**src/rtl/onehot_req_pkg.sv**
```systemverilog
// Shared types and helpers for the one-hot request capture front end.
package onehot_req_pkg;

  typedef enum logic {
    IDLE = 1'b0,
    HOLD = 1'b1
  } state_e;

  localparam int DEF_N_REQ           = 4;
  localparam int DEF_DEBOUNCE_CYCLES = 16;

  // Widest request vector the helper below handles; callers zero-extend
  // into it and truncate the result back to their own width.
  localparam int MAX_REQ = 32;

  // Isolate the lowest set bit of vec as a one-hot word (zero in, zero out).
  function automatic logic [MAX_REQ-1:0] lowest_onehot(input logic [MAX_REQ-1:0] vec);
    return vec & (~vec + MAX_REQ'(1));
  endfunction

endpackage

```
**src/rtl/onehot_req_capture_if.sv**
```systemverilog
// Request-word handshake between the capture stage and the downstream encoder.
interface onehot_req_capture_if
  import onehot_req_pkg::*;
#(
  parameter int N_REQ = DEF_N_REQ
) ();

  logic [N_REQ-1:0] onehot_out;
  logic             valid_out;
  logic             ready_in;

  modport master (
    output onehot_out,
    output valid_out,
    input  ready_in
  );

  modport slave (
    input  onehot_out,
    input  valid_out,
    output ready_in
  );

endinterface

```
**src/rtl/onehot_req_capture_debounce.sv**
```systemverilog
// One request line: two-flop synchroniser, stability counter and debounced
// level. rise_o is combinational so the caller can capture the 0->1 change
// on the same edge that updates the stable level.
module req_debounce
  import onehot_req_pkg::*;
#(
  parameter int DEBOUNCE_CYCLES = DEF_DEBOUNCE_CYCLES
) (
  input  logic clk_in,
  input  logic rst_n_in,
  input  logic raw_i,
  output logic stable_o,
  output logic rise_o
);

  localparam int CNT_W = $clog2(DEBOUNCE_CYCLES);
  localparam logic [CNT_W-1:0] CNT_LAST = CNT_W'(DEBOUNCE_CYCLES - 1);

  logic             meta_q;
  logic             sync_q;
  logic             stable_q, stable_d;
  logic [CNT_W-1:0] cnt_q, cnt_d;

  // Synchroniser and debounce state registers.
  always_ff @(posedge clk_in or negedge rst_n_in) begin
    if (!rst_n_in) begin
      meta_q   <= 1'b0;
      sync_q   <= 1'b0;
      stable_q <= 1'b0;
      cnt_q    <= '0;
    end else begin
      meta_q   <= raw_i;
      sync_q   <= meta_q;
      stable_q <= stable_d;
      cnt_q    <= cnt_d;
    end
  end

  // Count consecutive disagreeing cycles; accept the new level on the last one.
  always_comb begin
    stable_d = stable_q;
    cnt_d    = '0;
    if (sync_q != stable_q) begin
      if (cnt_q == CNT_LAST) begin
        stable_d = sync_q;
      end else begin
        cnt_d = cnt_q + CNT_W'(1);
      end
    end
  end

  assign stable_o = stable_q;
  assign rise_o   = sync_q && !stable_q && (cnt_q == CNT_LAST);

endmodule

```
**src/rtl/onehot_req_capture.sv**
```systemverilog
// Request capture front end: debounces N_REQ raw lines, latches rising edges
// as pending requests and issues them one at a time as held one-hot words.
// Build option: define ONEHOT_REQ_RR_ARB_EN for round-robin arbitration;
// without it the lowest pending index always wins.
//
// state | meaning
// IDLE  | no word on the bus, waiting for a pending request
// HOLD  | word on the bus, held until the consumer takes it
module onehot_req_capture
  import onehot_req_pkg::*;
#(
  parameter int N_REQ           = DEF_N_REQ,
  parameter int DEBOUNCE_CYCLES = DEF_DEBOUNCE_CYCLES
) (
  input  logic                 clk_in,
  input  logic                 rst_n_in,
  input  logic [N_REQ-1:0]     req_in,
  onehot_req_capture_if.master bus,
  output logic [N_REQ-1:0]     pending_out,
  output logic                 overflow_out
);

  state_e           state_q, state_d;
  logic [N_REQ-1:0] onehot_q, onehot_d;
  logic             valid_q, valid_d;
  logic [N_REQ-1:0] pending_q, pending_d;
  logic             overflow_q, overflow_d;

  logic [N_REQ-1:0] stable_w;
  logic [N_REQ-1:0] rise_w;
  logic [N_REQ-1:0] win_vec;
  logic [N_REQ-1:0] grant_clr;
  logic             grant_en;

  for (genvar g = 0; g < N_REQ; g++) begin : g_line
    req_debounce #(
      .DEBOUNCE_CYCLES(DEBOUNCE_CYCLES)
    ) u_deb (
      .clk_in   (clk_in),
      .rst_n_in (rst_n_in),
      .raw_i    (req_in[g]),
      .stable_o (stable_w[g]),
      .rise_o   (rise_w[g])
    );

    // A rise pulse can only mark a line whose debounced level is still low.
    always_comb assert (!(rise_w[g] && stable_w[g]));
  end

`ifdef ONEHOT_REQ_RR_ARB_EN
  localparam int PTR_W = (N_REQ > 1) ? $clog2(N_REQ) : 1;

  logic [PTR_W-1:0] ptr_q, ptr_d, win_idx;

  // Round-robin search starting one past the last granted line.
  always_comb begin : p_arb
    int   idx;
    logic found;
    idx     = 0;
    found   = 1'b0;
    win_vec = '0;
    win_idx = ptr_q;
    for (int k = 1; k <= N_REQ; k++) begin
      idx = (int'(ptr_q) + k) % N_REQ;
      if (!found && pending_q[idx]) begin
        found        = 1'b1;
        win_idx      = PTR_W'(idx);
        win_vec[idx] = 1'b1;
      end
    end
  end

  // The pointer follows each grant.
  always_comb begin
    ptr_d = grant_en ? win_idx : ptr_q;
  end

  // Last-grant pointer; starting at the top line makes line 0 first after reset.
  always_ff @(posedge clk_in or negedge rst_n_in) begin
    if (!rst_n_in) begin
      ptr_q <= PTR_W'(N_REQ - 1);
    end else begin
      ptr_q <= ptr_d;
    end
  end
`else
  // Fixed priority: lowest pending index wins.
  always_comb begin
    win_vec = N_REQ'(lowest_onehot(MAX_REQ'(pending_q)));
  end
`endif

  // State, issued word, pending set and overflow flag.
  always_ff @(posedge clk_in or negedge rst_n_in) begin
    if (!rst_n_in) begin
      state_q    <= IDLE;
      onehot_q   <= '0;
      valid_q    <= 1'b0;
      pending_q  <= '0;
      overflow_q <= 1'b0;
    end else begin
      state_q    <= state_d;
      onehot_q   <= onehot_d;
      valid_q    <= valid_d;
      pending_q  <= pending_d;
      overflow_q <= overflow_d;
    end
  end

  // Next state: leave IDLE on any pending request, leave HOLD once the word
  // is taken and nothing else is waiting.
  always_comb begin
    state_d = state_q;
    case (state_q)
      IDLE:    if (|pending_q) state_d = HOLD;
      HOLD:    if (bus.ready_in && !(|pending_q)) state_d = IDLE;
      default: state_d = IDLE;
    endcase
  end

  // Word outputs: load a winner when the bus is free or just consumed,
  // clear when consumed with nothing left, otherwise hold.
  always_comb begin
    onehot_d = onehot_q;
    valid_d  = valid_q;
    grant_en = 1'b0;
    case (state_q)
      IDLE:    grant_en = |pending_q;
      HOLD:    grant_en = bus.ready_in && (|pending_q);
      default: grant_en = 1'b0;
    endcase
    if (grant_en) begin
      onehot_d = win_vec;
      valid_d  = 1'b1;
    end else if (state_q == HOLD && bus.ready_in) begin
      onehot_d = '0;
      valid_d  = 1'b0;
    end
  end

  // Pending set: new rises are OR-ed in after the grant clear, so a rise on
  // the line being granted re-arms it rather than counting as overflow.
  always_comb begin
    grant_clr  = grant_en ? win_vec : '0;
    pending_d  = (pending_q & ~grant_clr) | rise_w;
    overflow_d = |(rise_w & pending_q & ~grant_clr);
  end

  assign bus.onehot_out = onehot_q;
  assign bus.valid_out  = valid_q;
  assign pending_out    = pending_q;
  assign overflow_out   = overflow_q;

endmodule

```
**src/flat_wrapper.sv**
```systemverilog
// flat-port wrapper written by rule: the top's interface ports become plain ports
module onehot_req_capture_flat import onehot_req_pkg::*;
#(
  parameter int N_REQ           = DEF_N_REQ,
  parameter int DEBOUNCE_CYCLES = DEF_DEBOUNCE_CYCLES
)
  (clk_in, rst_n_in, req_in, pending_out, overflow_out, bus_onehot_out, bus_valid_out, bus_ready_in);
  onehot_req_capture_if #(.N_REQ(N_REQ)) bus_i ();
  input  logic clk_in;
  input  logic rst_n_in;
  input  logic [N_REQ-1:0] req_in;
  output logic [N_REQ-1:0] pending_out;
  output logic overflow_out;
  output wire logic [$bits(bus_i.onehot_out)-1:0] bus_onehot_out;
  output wire logic [$bits(bus_i.valid_out)-1:0] bus_valid_out;
  input wire logic [$bits(bus_i.ready_in)-1:0] bus_ready_in;
  assign bus_onehot_out = bus_i.onehot_out;
  assign bus_valid_out = bus_i.valid_out;
  assign bus_i.ready_in = bus_ready_in;
  onehot_req_capture #(.N_REQ(N_REQ), .DEBOUNCE_CYCLES(DEBOUNCE_CYCLES)) u_core (.clk_in(clk_in), .rst_n_in(rst_n_in), .req_in(req_in), .bus(bus_i), .pending_out(pending_out), .overflow_out(overflow_out));
endmodule
```
**config.mk**
```make
export PLATFORM = asap7
export DESIGN_NAME = onehot_req_capture_flat
export DESIGN_NICKNAME = d
export VERILOG_FILES = /design/src/rtl/onehot_req_pkg.sv /design/src/rtl/onehot_req_capture_if.sv /design/src/rtl/onehot_req_capture_debounce.sv /design/src/rtl/onehot_req_capture.sv /design/src/flat_wrapper.sv
export SDC_FILE = /design/constraint.sdc
export NUM_CORES = 1
export LEC_CHECK = 0
export ABC_CLOCK_PERIOD_IN_PS = 290
export BUFFER_PORTS_ARGS = -buffer_cell BUFx2_ASAP7_75t_R
export CAP_MARGIN = 20
export CELL_PAD_IN_SITES_DETAIL_PLACEMENT = 1
export CELL_PAD_IN_SITES_GLOBAL_PLACEMENT = 1
export CORE_MARGIN = 2.5
export CORE_UTILIZATION = 48
export CORNER = TC
export CTS_CLUSTER_SIZE = 16
export DETAILED_ROUTE_END_ITERATION = 6
export PLACE_DENSITY = 0.77
export SYNTH_ARGS = -nofsm -noshare
export SYNTH_HDL_FRONTEND = slang
export SYNTH_SLANG_ARGS = --single-unit
```
**constraint.sdc**
```tcl
# times in ps, capacitances in fF
create_clock -name clk_in -period 290 [get_ports clk_in]
set_input_delay 14.5 -clock clk_in [delete_from_list [all_inputs] [get_ports clk_in]]
set_output_delay 14.5 -clock clk_in [all_outputs]
set_load 1 [all_outputs]
```
=== Word level (Yosys, flattened, before mapping) ===
Cells that the tools add are included.

* Output and inout port bits: 10
* Bits of input ports: 7
* Flip-flop bits (word level): 39
* Word-level logic and storage cells: 82

* Add/sub/neg operators: 5
* Muxes and demuxes: 17
* Bitwise gates (word level): 8
* Reductions and logical operators: 23
* Equality and inequality tests: 8

{| class="wikitable"
|+ Operators by type and width
! cell !! count
|-
| two-way mux 4 bit || 11
|-
| adder 4 x 1 -> 4 bit (second input constant) || 5
|-
| bitwise AND 4 bit || 4
|-
| == test 4 bit (second input constant) || 4
|-
| logical AND 1 bit || 11
|-
| NOT 4 bit || 2
|-
| AND reduction 2 bit || 4
|-
| OR reduction 4 bit || 2
|-
| logical NOT 1 bit || 5
|-
| two-way mux 1 bit || 4
|-
| inequality test 1 bit || 4
|-
| OR 4 bit || 1
|-
| case mux 1 bit (2 select lines) || 2
|-
| nonzero test 2 bit || 1
|-
| NOT 1 bit || 1
|}

=== Logic depth before layout (Yosys ltp) ===
Gate-level depths: netlist of run 1.

* Depth in word-level cells: 7
* Mapped depth: 5
* Mapped depth without buffers: 4

=== Cells and area by module ===
Synthesis of run 1 repeated with hierarchy kept, for this count alone.

* Cell total of the unflattened synthesis: 147
* Area total of the unflattened synthesis: 24.640 um^2

{| class="wikitable"
|+ Modules (own cells, without submodules)
! module !! times used !! area each (um^2) !! cells an instance !! sequential area each (um^2)
|-
| req_debounce || 4 || 4.272 || 24 || 2.654
|-
| onehot_req_capture || 1 || 7.552 || 51 || 4.170
|}

=== Least setup slack after synthesis of run 1 ===
No wires, ideal clock.

* Kind: reg2reg
* Start: register u_core.g_line[0].u_deb.cnt_q[0]
* End: register u_core.overflow_q (netlist: u_core.overflow_out)
* Setup time: 27.4 ps
* Data required time: 262.6 ps
* Path slack: 53.8 ps
* Cell stages (with the launch flop): 5
* Path buffers: 0
* Clock period less this slack: 236.2 ps
* Arrival time: 208.8 ps
* Path through: DFFASRHQNx1 OR4x2 OR3x1 OR3x1 NAND3x1

* Word-level cells in the longest chain between the ends: 5

{| class="wikitable"
|+ RTL lines
! element !! line !! text
|-
| from (decl) || onehot_req_capture_debounce.sv:22 || <nowiki>logic [CNT_W-1:0] cnt_q, cnt_d;</nowiki>
|-
| from (signal assigned) || onehot_req_capture_debounce.sv:35 || <nowiki>cnt_q <= cnt_d;</nowiki>
|-
| == test 4 bit || onehot_req_capture_debounce.sv:53 || <nowiki>assign rise_o = sync_q && !stable_q && (cnt_q == CNT_LAST);</nowiki>
|-
| logical AND 1 bit || onehot_req_capture_debounce.sv:53 ||
|-
| bitwise AND 4 bit (2 in series) || onehot_req_capture.sv:146 || <nowiki>overflow_d = |(rise_w & pending_q & ~grant_clr);</nowiki>
|-
| OR reduction 4 bit || onehot_req_capture.sv:146 ||
|-
| named net u_core.overflow_d || onehot_req_capture.sv:27 || <nowiki>logic overflow_q, overflow_d;</nowiki>
|-
| to (signal assigned) || onehot_req_capture.sv:106 || <nowiki>overflow_q <= overflow_d;</nowiki>
|-
| to (decl) || onehot_req_capture.sv:27 ||
|}

The timed path passes the listed nets, and every way through them passes these cells.
A chain may end at the register's enable or synchronous reset.

=== Worst setup path after layout of run 1 ===
* Start: register u_core.g_line[2].u_deb.cnt_q[0]
* End: register u_core.overflow_q (netlist: u_core.overflow_out)

* Word-level cells in the longest chain between the ends: 5

{| class="wikitable"
|+ RTL lines
! element !! line
|-
| from (decl) || onehot_req_capture_debounce.sv:22
|-
| from (signal assigned) || onehot_req_capture_debounce.sv:35
|-
| == test 4 bit || onehot_req_capture_debounce.sv:53
|-
| logical AND 1 bit || onehot_req_capture_debounce.sv:53
|-
| bitwise AND 4 bit (2 in series) || onehot_req_capture.sv:146
|-
| OR reduction 4 bit || onehot_req_capture.sv:146
|-
| named net u_core.overflow_d || onehot_req_capture.sv:27
|}

The timed path passes the listed nets, and every way through them passes these cells.

==> flow_metrics.py, run 1 <==
metrics = {
    "cts": {
        "numCtsBuffers": 5,
        "holdBufCountCts": 14,
        "cts.path.max_buffers": 2,
        "clkLatencyLatePin_ps": 54,
        "htreeDepth": 2,
        "cts_tree": "built",
        "path_clk_slew_ps": 38,
        "cts_setup_buffers": 0,
        "cts.sinks": 39,
        "cts_root_buf": "BUFx2",
        "ctsResizeCount": 0,
    },
    "logic_synthesis": {
        "synth_cells": 141,
        "synth.yosys.warnings": 1,
        "syn_avg_cell_area_sq_um": 0.171,
        "synthArstFlopShare": 1.00,
        "synth_seq_cells": 39,
        "synth.top_cell.area_share": 0.615,
        "yosysTopAreaCell": "DFFASRHQNx1",
        "ys_seq_area_frac": 0.615,
        "syn_area_sq_um": 24.1,
        "ys_types": 23,
        "synthTopCellsByArea": "DFFASRHQNx1 (61%), XOR2x2 (6.0%), INVx1 (4.0%)",
        "synthFlopType": "DFFASRHQNx1",
    },
    "final_layout": {
        "layout-drive-gt1-share": 0.309,
        "diodes": 0,
        "final_nets": 223,
        "syn2layout_area_growth_pct": 25.0,
    },
    "placement": {
        "port_buffers": 16,
        "dpl_worst_slack_ps": 42.6,
        "place_congestion": 0.559,
        "dpl.hpwl_microns": 327,
    },
    "timing": {
        "finalMaxSlewViolations": 0,
        "relSlewSlack": 0.472,
        "fin_hold_ws_ps": -0.259,
        "min_period_ps": 249,
        "fmax_ghz": 4.02,
        "skew_ps": 5.08,
        "fin_tns_setup_ps": 0,
        "final_hold_viol_count": 1,
        "rsz0062_at_grt": "false",
        "finalSetupViolCount": 0,
        "finalCritPeriodShare": 0.857,
        "worst_slew_pin_slew_ps": 169,
        "worst_slack_ps": 41.5,
    },
    "critical_path": {
        "reg2reg_setup_slack_ps": 41,
        "crit_end": "u_core.overflow_out$_DFF_PN0_",
        "r2r_end": "u_core.overflow_out$_DFF_PN0_",
        "cp.arrival_ps": 283,
        "setup.worst_path.start_class": "flip-flop",
        "end_kind": "flip-flop",
        "crit_start": "u_core.g_line[2].u_deb.cnt_q[0]$_DFF_PN0_",
        "critPathMaxFanout": 5,
        "r2r_cells": 4,
        "r2r_start": "u_core.g_line[2].u_deb.cnt_q[0]$_DFF_PN0_",
        "crit_type": "reg2reg",
        "required_ps": 325,
    },
    "outcome": {
        "outcome": "finished with violations",
        "violations": "negative hold slack",
    },
    "grt": {
        "grt_pass1_wl_microns": 729,
        "gr-total-overflow": 0,
        "grt_pass1_vias": 1512,
        "grt_max_degree": 40,
        "track_usage": 0.0381,
    },
    "routing": {
        "drc": 0,
        "wirelength_microns": 432,
        "dr_wl_m3_microns": 223,
        "viasPerCell": 5.51,
        "route.vias.total": 1472,
        "wire_per_inst_microns": 1.62,
        "m2Wirelength_microns": 166,
        "dr.pass1.iters": 3,
        "ant_nets": 0,
        "wl_m4_microns": 29,
        "drt_iter0_drc": 58,
    },
    "floorplanning": {
        "die_area_sq_um": 146,
        "fp-row-count": 25,
        "core-area_sq_um": 47.4,
        "num_io_pins": 17,
        "die_x_microns": 12.1,
        "dieHeight_microns": 12.1,
        "initial_core_util": 0.508,
    },
    "pwr": {
        "p_leak_nw": 18.9,
        "ir_worst_vdd_v": 0.00214,
        "power_uw": 257,
        "p_per_area_nw_per_um2": 8560,
    },
    "min_path": {
        "hold_class": "in2async",
    },
    "job": {
        "maxCapViolCount": 0,
    },
}
-- state kept, by name (all words and copies together), names as in the netlist --
signal                        flops
u_core.state_q                    1
u_core.overflow_out               1
u_core.pending_out                4
u_core.g_line.u_deb.sync_q        4
u_core.g_line.u_deb.meta_q        4
u_core.g_line.u_deb.stable_o      4
u_core.bus.onehot_out             4
u_core.g_line.u_deb.cnt_q        16
u_core.bus.valid_out              1
-- cell usage after synthesis (all sizes together), types with 2 or more instances --
master     instances
OR4                4
AND2               9
AND3               8
DFFASRHQN         39
NOR2               3
OA21               6
INV               22
OR3                9
NAND2             11
XOR2               9
AOI21              2
AO21               3
AO32               2
OAI21              6
-- placed cells by master (no fill, tap or decap), types with 2 or more instances in the layout --
| cell type | Yosys | routed |
|---|---|---|
| AND2x2 | 9 | 9 |
| AO32x1 | 2 | 2 |
| NOR2x1 | 3 | 3 |
| TIEHIx1 | 1 | 39 |
| AO21x1 | 3 | 3 |
| XOR2x2 | 9 | 9 |
| INVx1 | 22 | 22 |
| AOI21x1 | 2 | 2 |
| OR4x1 | 3 | 3 |
| BUFx2 | 0 | 35 |
| AND3x1 | 8 | 8 |
| OA21x2 | 6 | 6 |
| NAND2x1 | 11 | 11 |
| OR3x1 | 9 | 9 |
| OAI21x1 | 6 | 6 |
| DFFASRHQNx1 | 39 | 39 |
-- how the worst min path moves through the flow --
stage | depth (start not counted) | slack (ps) | to | from
after global routing | 4 | 0.8 | u_core.g_line[2].u_deb.meta_q$_DFF_PN0_ | req_in[2]
after CTS | 2 | 2 | u_core.bus.onehot_out[2]$_DFFE_PN0P_ | rst_n_in
after detailed placement | 1 | 20 | u_core.g_line[0].u_deb.meta_q$_DFF_PN0_ | req_in[0]
after global placement | 1 | 20 | u_core.g_line[3].u_deb.meta_q$_DFF_PN0_ | req_in[3]
after floorplan | 0 | -7 | u_core.bus.onehot_out[0]$_DFFE_PN0P_ | rst_n_in
final | 2 | -0.3 | u_core.bus.onehot_out[0]$_DFFE_PN0P_ | rst_n_in
-- routing by layer --
| metal | vias to the layer above | track usage | part of all wire |
|---|---|---|---|
| M3 | 48 | 0.0807 | 0.52 |
| M1 | 566 | - | - |
| M4 | 10 | 0.0148 | 0.067 |
| M2 | 848 | 0.0769 | 0.38 |
| M7 | - | 0 | 0 |
| M6 | 0 | 0 | 0 |
| M5 | 0 | 0.0121 | 0.028 |
-- area by class of cell --
class / instances / area, sq um
Clock buffer: 6 / 0.569
Clock inverter: 2 / 0.175
Timing Repair Buffer: 31 / 2.27
Inverter: 22 / 0.962
Fill cell: 357 / 17.3
Multi-Input combinational cell: 78 / 8.15
Tie cell: 39 / 1.71
Tap cell: 50 / 1.46
Sequential cell: 39 / 14.8
-- per-stage QoR --
| step | cell area (sq um) | cells | utilization |
|---|---|---|---|
| global route | 30.1 | 267 | 0.635 |
| finish | 30.1 | 267 | 0.635 |
| global placement | 28.3 | 245 | 0.598 |
| detailed placement | 28.3 | 245 | 0.598 |
| floorplan | 25.7 | 179 | - |
| CTS | 30.1 | 267 | 0.635 |
-- critical path, stage by stage (launching register included) --
cell	delay, ps
DFFASRHQNx1	84
OR4x1	54
OR3x1	39
OR3x1	34
NAND3x1	18
-- cells by family after synthesis --
logic type | after synthesis | share of synthesized area
AO/OA/AOI/OAI | 22 | 0.101
XOR/XNOR | 9 | 0.0600
buffers and inverters | 23 | 0.0448
flip-flops | 39 | 0.615
other | 1 | 0.00182
AND/OR/NAND/NOR | 47 | 0.178
-- power breakdown --
part           leakage (nW)  switching, mW  internal, mW  total [mW]
sequential             6.06        0.00846         0.117       0.126
combinational          12.0         0.0192        0.0216      0.0408
clock                 0.853         0.0555        0.0357      0.0911
Power figures use the tool's default switching activity.
==> run 2, diff against run 1 <==
Settings changed: CORE_UTILIZATION 48 to 49, PLACE_DENSITY 0.77 to 0.8, SYNTH_HIERARCHICAL set to 1, SYNTH_MINIMUM_KEEP_SIZE set to 0.
==> run 2 against run 1 <==
Highest routed layer unchanged. Clock power increased by 6.0%. Critical endpoint is now u_core/overflow_out$_DFF_PN0_. The run now ends clean. Die area decreased by 0.22%. Critical path depth increased by 1. Design area increased by 1.1%. Flip-flop and latch count unchanged. Clock-buffer cell count increased by 1. Register-to-register slack got worse by 3 ps. Wire length increased by 1.9%. Hold slack improved by 3.7 ps. Sequential power decreased by 6%. Largest cell class unchanged. Global-route usage about the same. Sequential share of layout area decreased by 0.54 points.
==> flow_metrics.py, run 2 <==
metrics = {
    "pwr": {
        "power.share.switching": 0.301,
        "power_uw": 249,
        "p_per_area_nw_per_um2": 8180,
        "ir_worst_vdd_v": 0.00282,
        "clockPowerShare": 0.389,
        "p_int_uw": 174,
        "power_frac_comb": 0.131,
        "p_sw_uw": 74.8,
        "seqPwrFrac": 0.480,
        "p_leak_nw": 19.5,
    },
    "final_layout": {
        "final_cell_mix": "DFFASRHQNx1 (39), TIEHIx1 (39), BUFx2 (35)",
        "final_cell_count_no_fill": 265,
        "multi_input_area_sq_um": 8.59,
        "final_nets": 221,
        "regMostFlops": "u_core/g_line.u_deb/cnt_q",
        "diodes": 0,
        "fillers": 349,
        "finalInstanceArea_sq_um": 30.4,
        "layout-drive-gt1-share": 0.349,
        "syn2layout_area_growth_pct": 24.3,
        "largest_reg_flops": 16,
        "utilization": 0.642,
        "register_area_sq_um": 14.8,
    },
    "routing": {
        "drt_iter0_drc": 30,
        "wirelength_microns": 440,
        "drc": 0,
        "wire_per_inst_microns": 1.66,
        "viasPerCell": 5.50,
        "ant_nets": 0,
        "route.vias.total": 1457,
        "dr.pass1.iters": 4,
    },
    "timing": {
        "min_period_ps": 251,
        "skew_ps": 5.06,
        "finalMaxSlewViolations": 0,
        "finalSetupViolCount": 0,
        "fin_tns_setup_ps": 0,
        "final_hold_viol_count": 0,
        "relSlewSlack": 0.481,
        "worst_slack_ps": 38.8,
        "finalCritPeriodShare": 0.866,
        "fmax_ghz": 3.98,
        "worst_slew_pin_slew_ps": 166,
        "rsz0062_at_grt": "false",
        "fin_hold_ws_ps": 3.40,
    },
    "placement": {
        "dpl_worst_slack_ps": 47.2,
        "place_congestion": 0.509,
        "port_buffers": 16,
        "dpl.hpwl_microns": 331,
        "dp.cells": 243,
        "placed_area_sq_um": 28.6,
    },
    "outcome": {
        "outcome": "finished, final reports clean",
    },
    "floorplanning": {
        "core-area_sq_um": 47.4,
        "num_io_pins": 17,
        "die_x_microns": 12.1,
        "initial_core_util": 0.516,
        "fp-row-count": 25,
        "dieHeight_microns": 12.1,
        "die_area_sq_um": 146,
    },
    "logic_synthesis": {
        "synth.yosys.warnings": 37,
        "synth_cells": 143,
        "syn_avg_cell_area_sq_um": 0.171,
        "syn_area_sq_um": 24.5,
    },
    "cts": {
        "htreeDepth": 2,
        "cts_root_buf": "BUFx2",
        "cts_tree": "built",
        "numCtsBuffers": 5,
        "path_clk_slew_ps": 36,
        "cts.path.max_buffers": 2,
        "cts.sinks": 39,
        "clkLatencyLatePin_ps": 53,
    },
    "job": {
        "maxCapViolCount": 0,
    },
    "critical_path": {
        "setup.worst_path.start_class": "flip-flop",
        "end_kind": "flip-flop",
        "critPathMaxFanout": 5,
        "cp.arrival_ps": 287,
        "required_ps": 326,
        "crit_type": "reg2reg",
    },
    "grt": {
        "grt_pass1_wl_microns": 732,
        "gr-total-overflow": 0,
        "track_usage": 0.0382,
        "grt_max_degree": 40,
        "grt_pass1_vias": 1492,
    },
    "min_path": {
        "hold_class": "in2async",
    },
}
## run 2: path summary, 6_finish.rpt
check	start	slack, ps	depth (start not counted)	to
worst max register to register	u_core/g_line[1].u_deb/cnt_q[0]$_DFF_PN0_	39	5	u_core/overflow_out$_DFF_PN0_
worst min-delay path	rst_n_in	3	2	u_core/g_line[2].u_deb/cnt_q[1]$_DFF_PN0_
min in group clk_in	req_in[1]	6	4	u_core/g_line[1].u_deb/meta_q$_DFF_PN0_
worst min register to register	u_core/g_line[1].u_deb/meta_q$_DFF_PN0_	44	1	u_core/g_line[1].u_deb/sync_q$_DFF_PN0_
worst max-delay path	u_core/g_line[1].u_deb/cnt_q[0]$_DFF_PN0_	39	5	u_core/overflow_out$_DFF_PN0_
max in group asynchronous	rst_n_in	252	2	u_core/g_line[3].u_deb/cnt_q[3]$_DFF_PN0_
## run 2: power groups by stage
stage / logic [mW] / clock network, mW / registers, mW
6_report: 0.0327 / 0.0966 / 0.119
5_1_grt: 0.0348 / 0.103 / 0.120
4_1_cts: 0.0327 / 0.0977 / 0.119
3_5_place_dp: 0.0294 / 0 / 0.123
3_3_place_gp: 0.0286 / 0 / 0.123
2_1_floorplan: 0.0208 / 0 / 0.122
## run 2: timing repair
item,in CTS,in global routing
gates resized for setup,0,0
endpoints found under the hold margin,44,0
hold buffers,14,0
setup buffers,0,0
## run 2: worst max-delay path, stage by stage, from the launching register on
cell and delay, ps:
DFFASRHQNx1 80, OR3x2 51, NOR2x1 19, AND3x2 33, AO22x1 23, AO221x2 28
## run 2: layer usage
layer  global-route usage  vias up  wire (microns)
M1                      -      565               -
M2                 0.0705      835             160
M3                 0.0862       47             244
M4                 0.0178       10              26
M5                0.00910        0               8
M6                      0        0               0
M7                      0        -               0
## run 2: cell type report
class / instances / share of cell area
clock buffers: 7 / 0.0244
clock inverters: 1 / 0.00240
inverters: 20 / 0.0288
multi-input cells: 79 / 0.282
flip-flops and latches: 39 / 0.486
well taps: 50 / 0.0479
tie cells: 39 / 0.0561
repair buffers: 30 / 0.0719
==> run 3, diff against run 2 <==
Settings changed: BUFFER_PORTS_ARGS -buffer_cell BUFx2_ASAP7_75t_R to -buffer_cell BUFx4_ASAP7_75t_R.
==> run 3 against run 2 <==
Cell count is 0.38% higher. Clock-buffer cell count stayed put. Fmax fell by 0.79%. Largest cell class unchanged. Wire length rose by 4.3%. First-iteration DRC count increased by 70%. Hold slack improved by 9.9 ps.
==> flow_metrics.py, run 3 (same netlist as run 2, synthesis figures left out) <==
metrics = {
    "final_layout": {
        "utilization": 0.653,
        "multi_input_area_sq_um": 8.59,
        "diodes": 0,
        "fillers": 345,
        "largest_reg_flops": 16,
        "register_area_sq_um": 14.8,
        "final_cell_mix": "DFFASRHQNx1 (39), TIEHIx1 (39), BUFx2 (20), INVx1 (20), BUFx4 (16)",
        "regMostFlops": "u_core/g_line.u_deb/cnt_q",
        "layout-drive-gt1-share": 0.352,
        "syn2layout_area_growth_pct": 26.5,
        "final_nets": 222,
        "final_cell_count_no_fill": 266,
    },
    "floorplanning": {
        "initial_core_util": 0.516,
        "die_x_microns": 12.1,
        "num_io_pins": 17,
        "core-area_sq_um": 47.4,
        "fp-row-count": 25,
        "dieHeight_microns": 12.1,
        "die_area_sq_um": 146,
    },
    "routing": {
        "ant_nets": 0,
        "drc": 0,
        "dr.pass1.iters": 4,
        "wirelength_microns": 459,
        "drt_iter0_drc": 51,
        "route.vias.total": 1502,
        "viasPerCell": 5.65,
        "wire_per_inst_microns": 1.73,
    },
    "timing": {
        "fin_hold_ws_ps": 13.3,
        "final_hold_viol_count": 0,
        "finalCritPeriodShare": 0.873,
        "min_period_ps": 253,
        "fmax_ghz": 3.95,
        "worst_slew_pin_slew_ps": 183,
        "finalMaxSlewViolations": 0,
        "rsz0062_at_grt": "false",
        "finalSetupViolCount": 0,
        "skew_ps": 5.16,
        "fin_tns_setup_ps": 0,
        "relSlewSlack": 0.427,
    },
    "cts": {
        "cts_root_buf": "BUFx2",
        "htreeDepth": 2,
        "cts.sinks": 39,
        "numCtsBuffers": 5,
        "path_clk_slew_ps": 36,
        "clkLatencyLatePin_ps": 54,
        "cts_setup_buffers": 0,
        "ctsResizeCount": 0,
        "cts.path.max_buffers": 2,
        "cts_tree": "built",
    },
    "placement": {
        "port_buffers": 16,
        "place_congestion": 0.518,
        "dpl.hpwl_microns": 340,
        "dp.cells": 243,
    },
    "grt": {
        "grt_pass1_vias": 1558,
        "grt_pass1_wl_microns": 757,
        "gr-total-overflow": 0,
        "track_usage": 0.0399,
        "grt_max_degree": 40,
    },
    "outcome": {
        "outcome": "finished, final reports clean",
    },
    "critical_path": {
        "cp.arrival_ps": 290,
        "crit_end": "u_core/overflow_out$_DFF_PN0_",
        "r2r_cells": 5,
        "slowest_delay_ps": 79,
        "end_kind": "flip-flop",
        "crit_type": "reg2reg",
        "crit_start": "u_core/g_line[1].u_deb/cnt_q[0]$_DFF_PN0_",
        "r2r_start": "u_core/g_line[1].u_deb/cnt_q[0]$_DFF_PN0_",
        "required_ps": 327,
        "setup.worst_path.start_class": "flip-flop",
        "worstPathCellList": "OR3x2, NOR2x1, AND3x2, AO22x1, AO221x2",
        "r2r_end": "u_core/overflow_out$_DFF_PN0_",
        "critPathMaxFanout": 5,
        "reg2reg_setup_slack_ps": 37,
        "crit_slowest_cell": "DFFASRHQNx1",
    },
    "min_path": {
        "min_from": "bus_ready_in",
        "whs_path_depth": 4,
        "hold_class": "in2reg",
    },
    "pwr": {
        "ir_worst_vdd_v": 0.00172,
        "p_leak_nw": 20.8,
        "p_per_area_nw_per_um2": 8150,
    },
    "job": {
        "maxCapViolCount": 0,
    },
}
-- run 3: changes by cell type in the layout (fill, tap and decap cells not counted), sizes merged --
| cell | previous run | this run |
|---|---|---|
| BUF | 37 | 38 |
-- run 3: through the flow --
stage	total power, mW	area, sq um	setup slack (ps)
after detailed placement	0.155	29.0	42.8
after floorplan	0.143	26.0	55.1
after global routing	0.260	31.0	32.4
after global placement	0.153	29.0	50.9
final	0.252	31.0	36.8
after CTS	0.252	31.0	37.3
-- run 3: worst min path at each step --
| stage | to | slack, ps |
|---|---|---|
| floorplan | u_core/bus.onehot_out[0]$_DFFE_PN0P_ | -7 |
| global placement | u_core/g_line[3].u_deb/meta_q$_DFF_PN0_ | 27 |
| detailed placement | u_core/g_line[2].u_deb/meta_q$_DFF_PN0_ | 27 |
| CTS | u_core/g_line[1].u_deb/meta_q$_DFF_PN0_ | 12 |
| global route | u_core/g_line[3].u_deb/meta_q$_DFF_PN0_ | 11 |
| finish | u_core/bus.valid_out$_DFFE_PN0P_ | 13 |
-- run 3: where the power goes --
part	switching (mW)	internal [mW]
Sequential	0.00704	0.112
Clock	0.0527	0.0449
Combinational	0.0162	0.0190
-- run 3: timing repair --
item,CTS,global route
hold buffers,15,0
setup endpoints to repair,0,0
endpoints found under the hold margin,44,0
-- run 3: layer usage --
layer / wire length [microns] / track usage / up-vias
M7: 0 / 0 / -
M6: 0 / 0 / 0
M5: 6 / 0.0108 / 0
M4: 31 / 0.0154 / 10
M3: 257 / 0.0886 / 64
M2: 164 / 0.0773 / 861
M1: - / - / 567
-- run 3: final cells by class --
class	instances	share of cell area
Multi-Input combinational cell	79	0.277
Timing Repair Buffer	31	0.0881
Sequential cell	39	0.478
Tap cell	50	0.0471
Clock inverter	1	0.00236
Inverter	20	0.0283
Clock buffer	7	0.0240
Tie cell	39	0.0551
-- run 3: worst max-delay path, delay by kind of cell, from the launching register on --
kind | cells | cell delay [ps]
DFF | 1 | 79
and+or+nand+nor | 3 | 103
AOI/OAI and AO/OA | 2 | 54
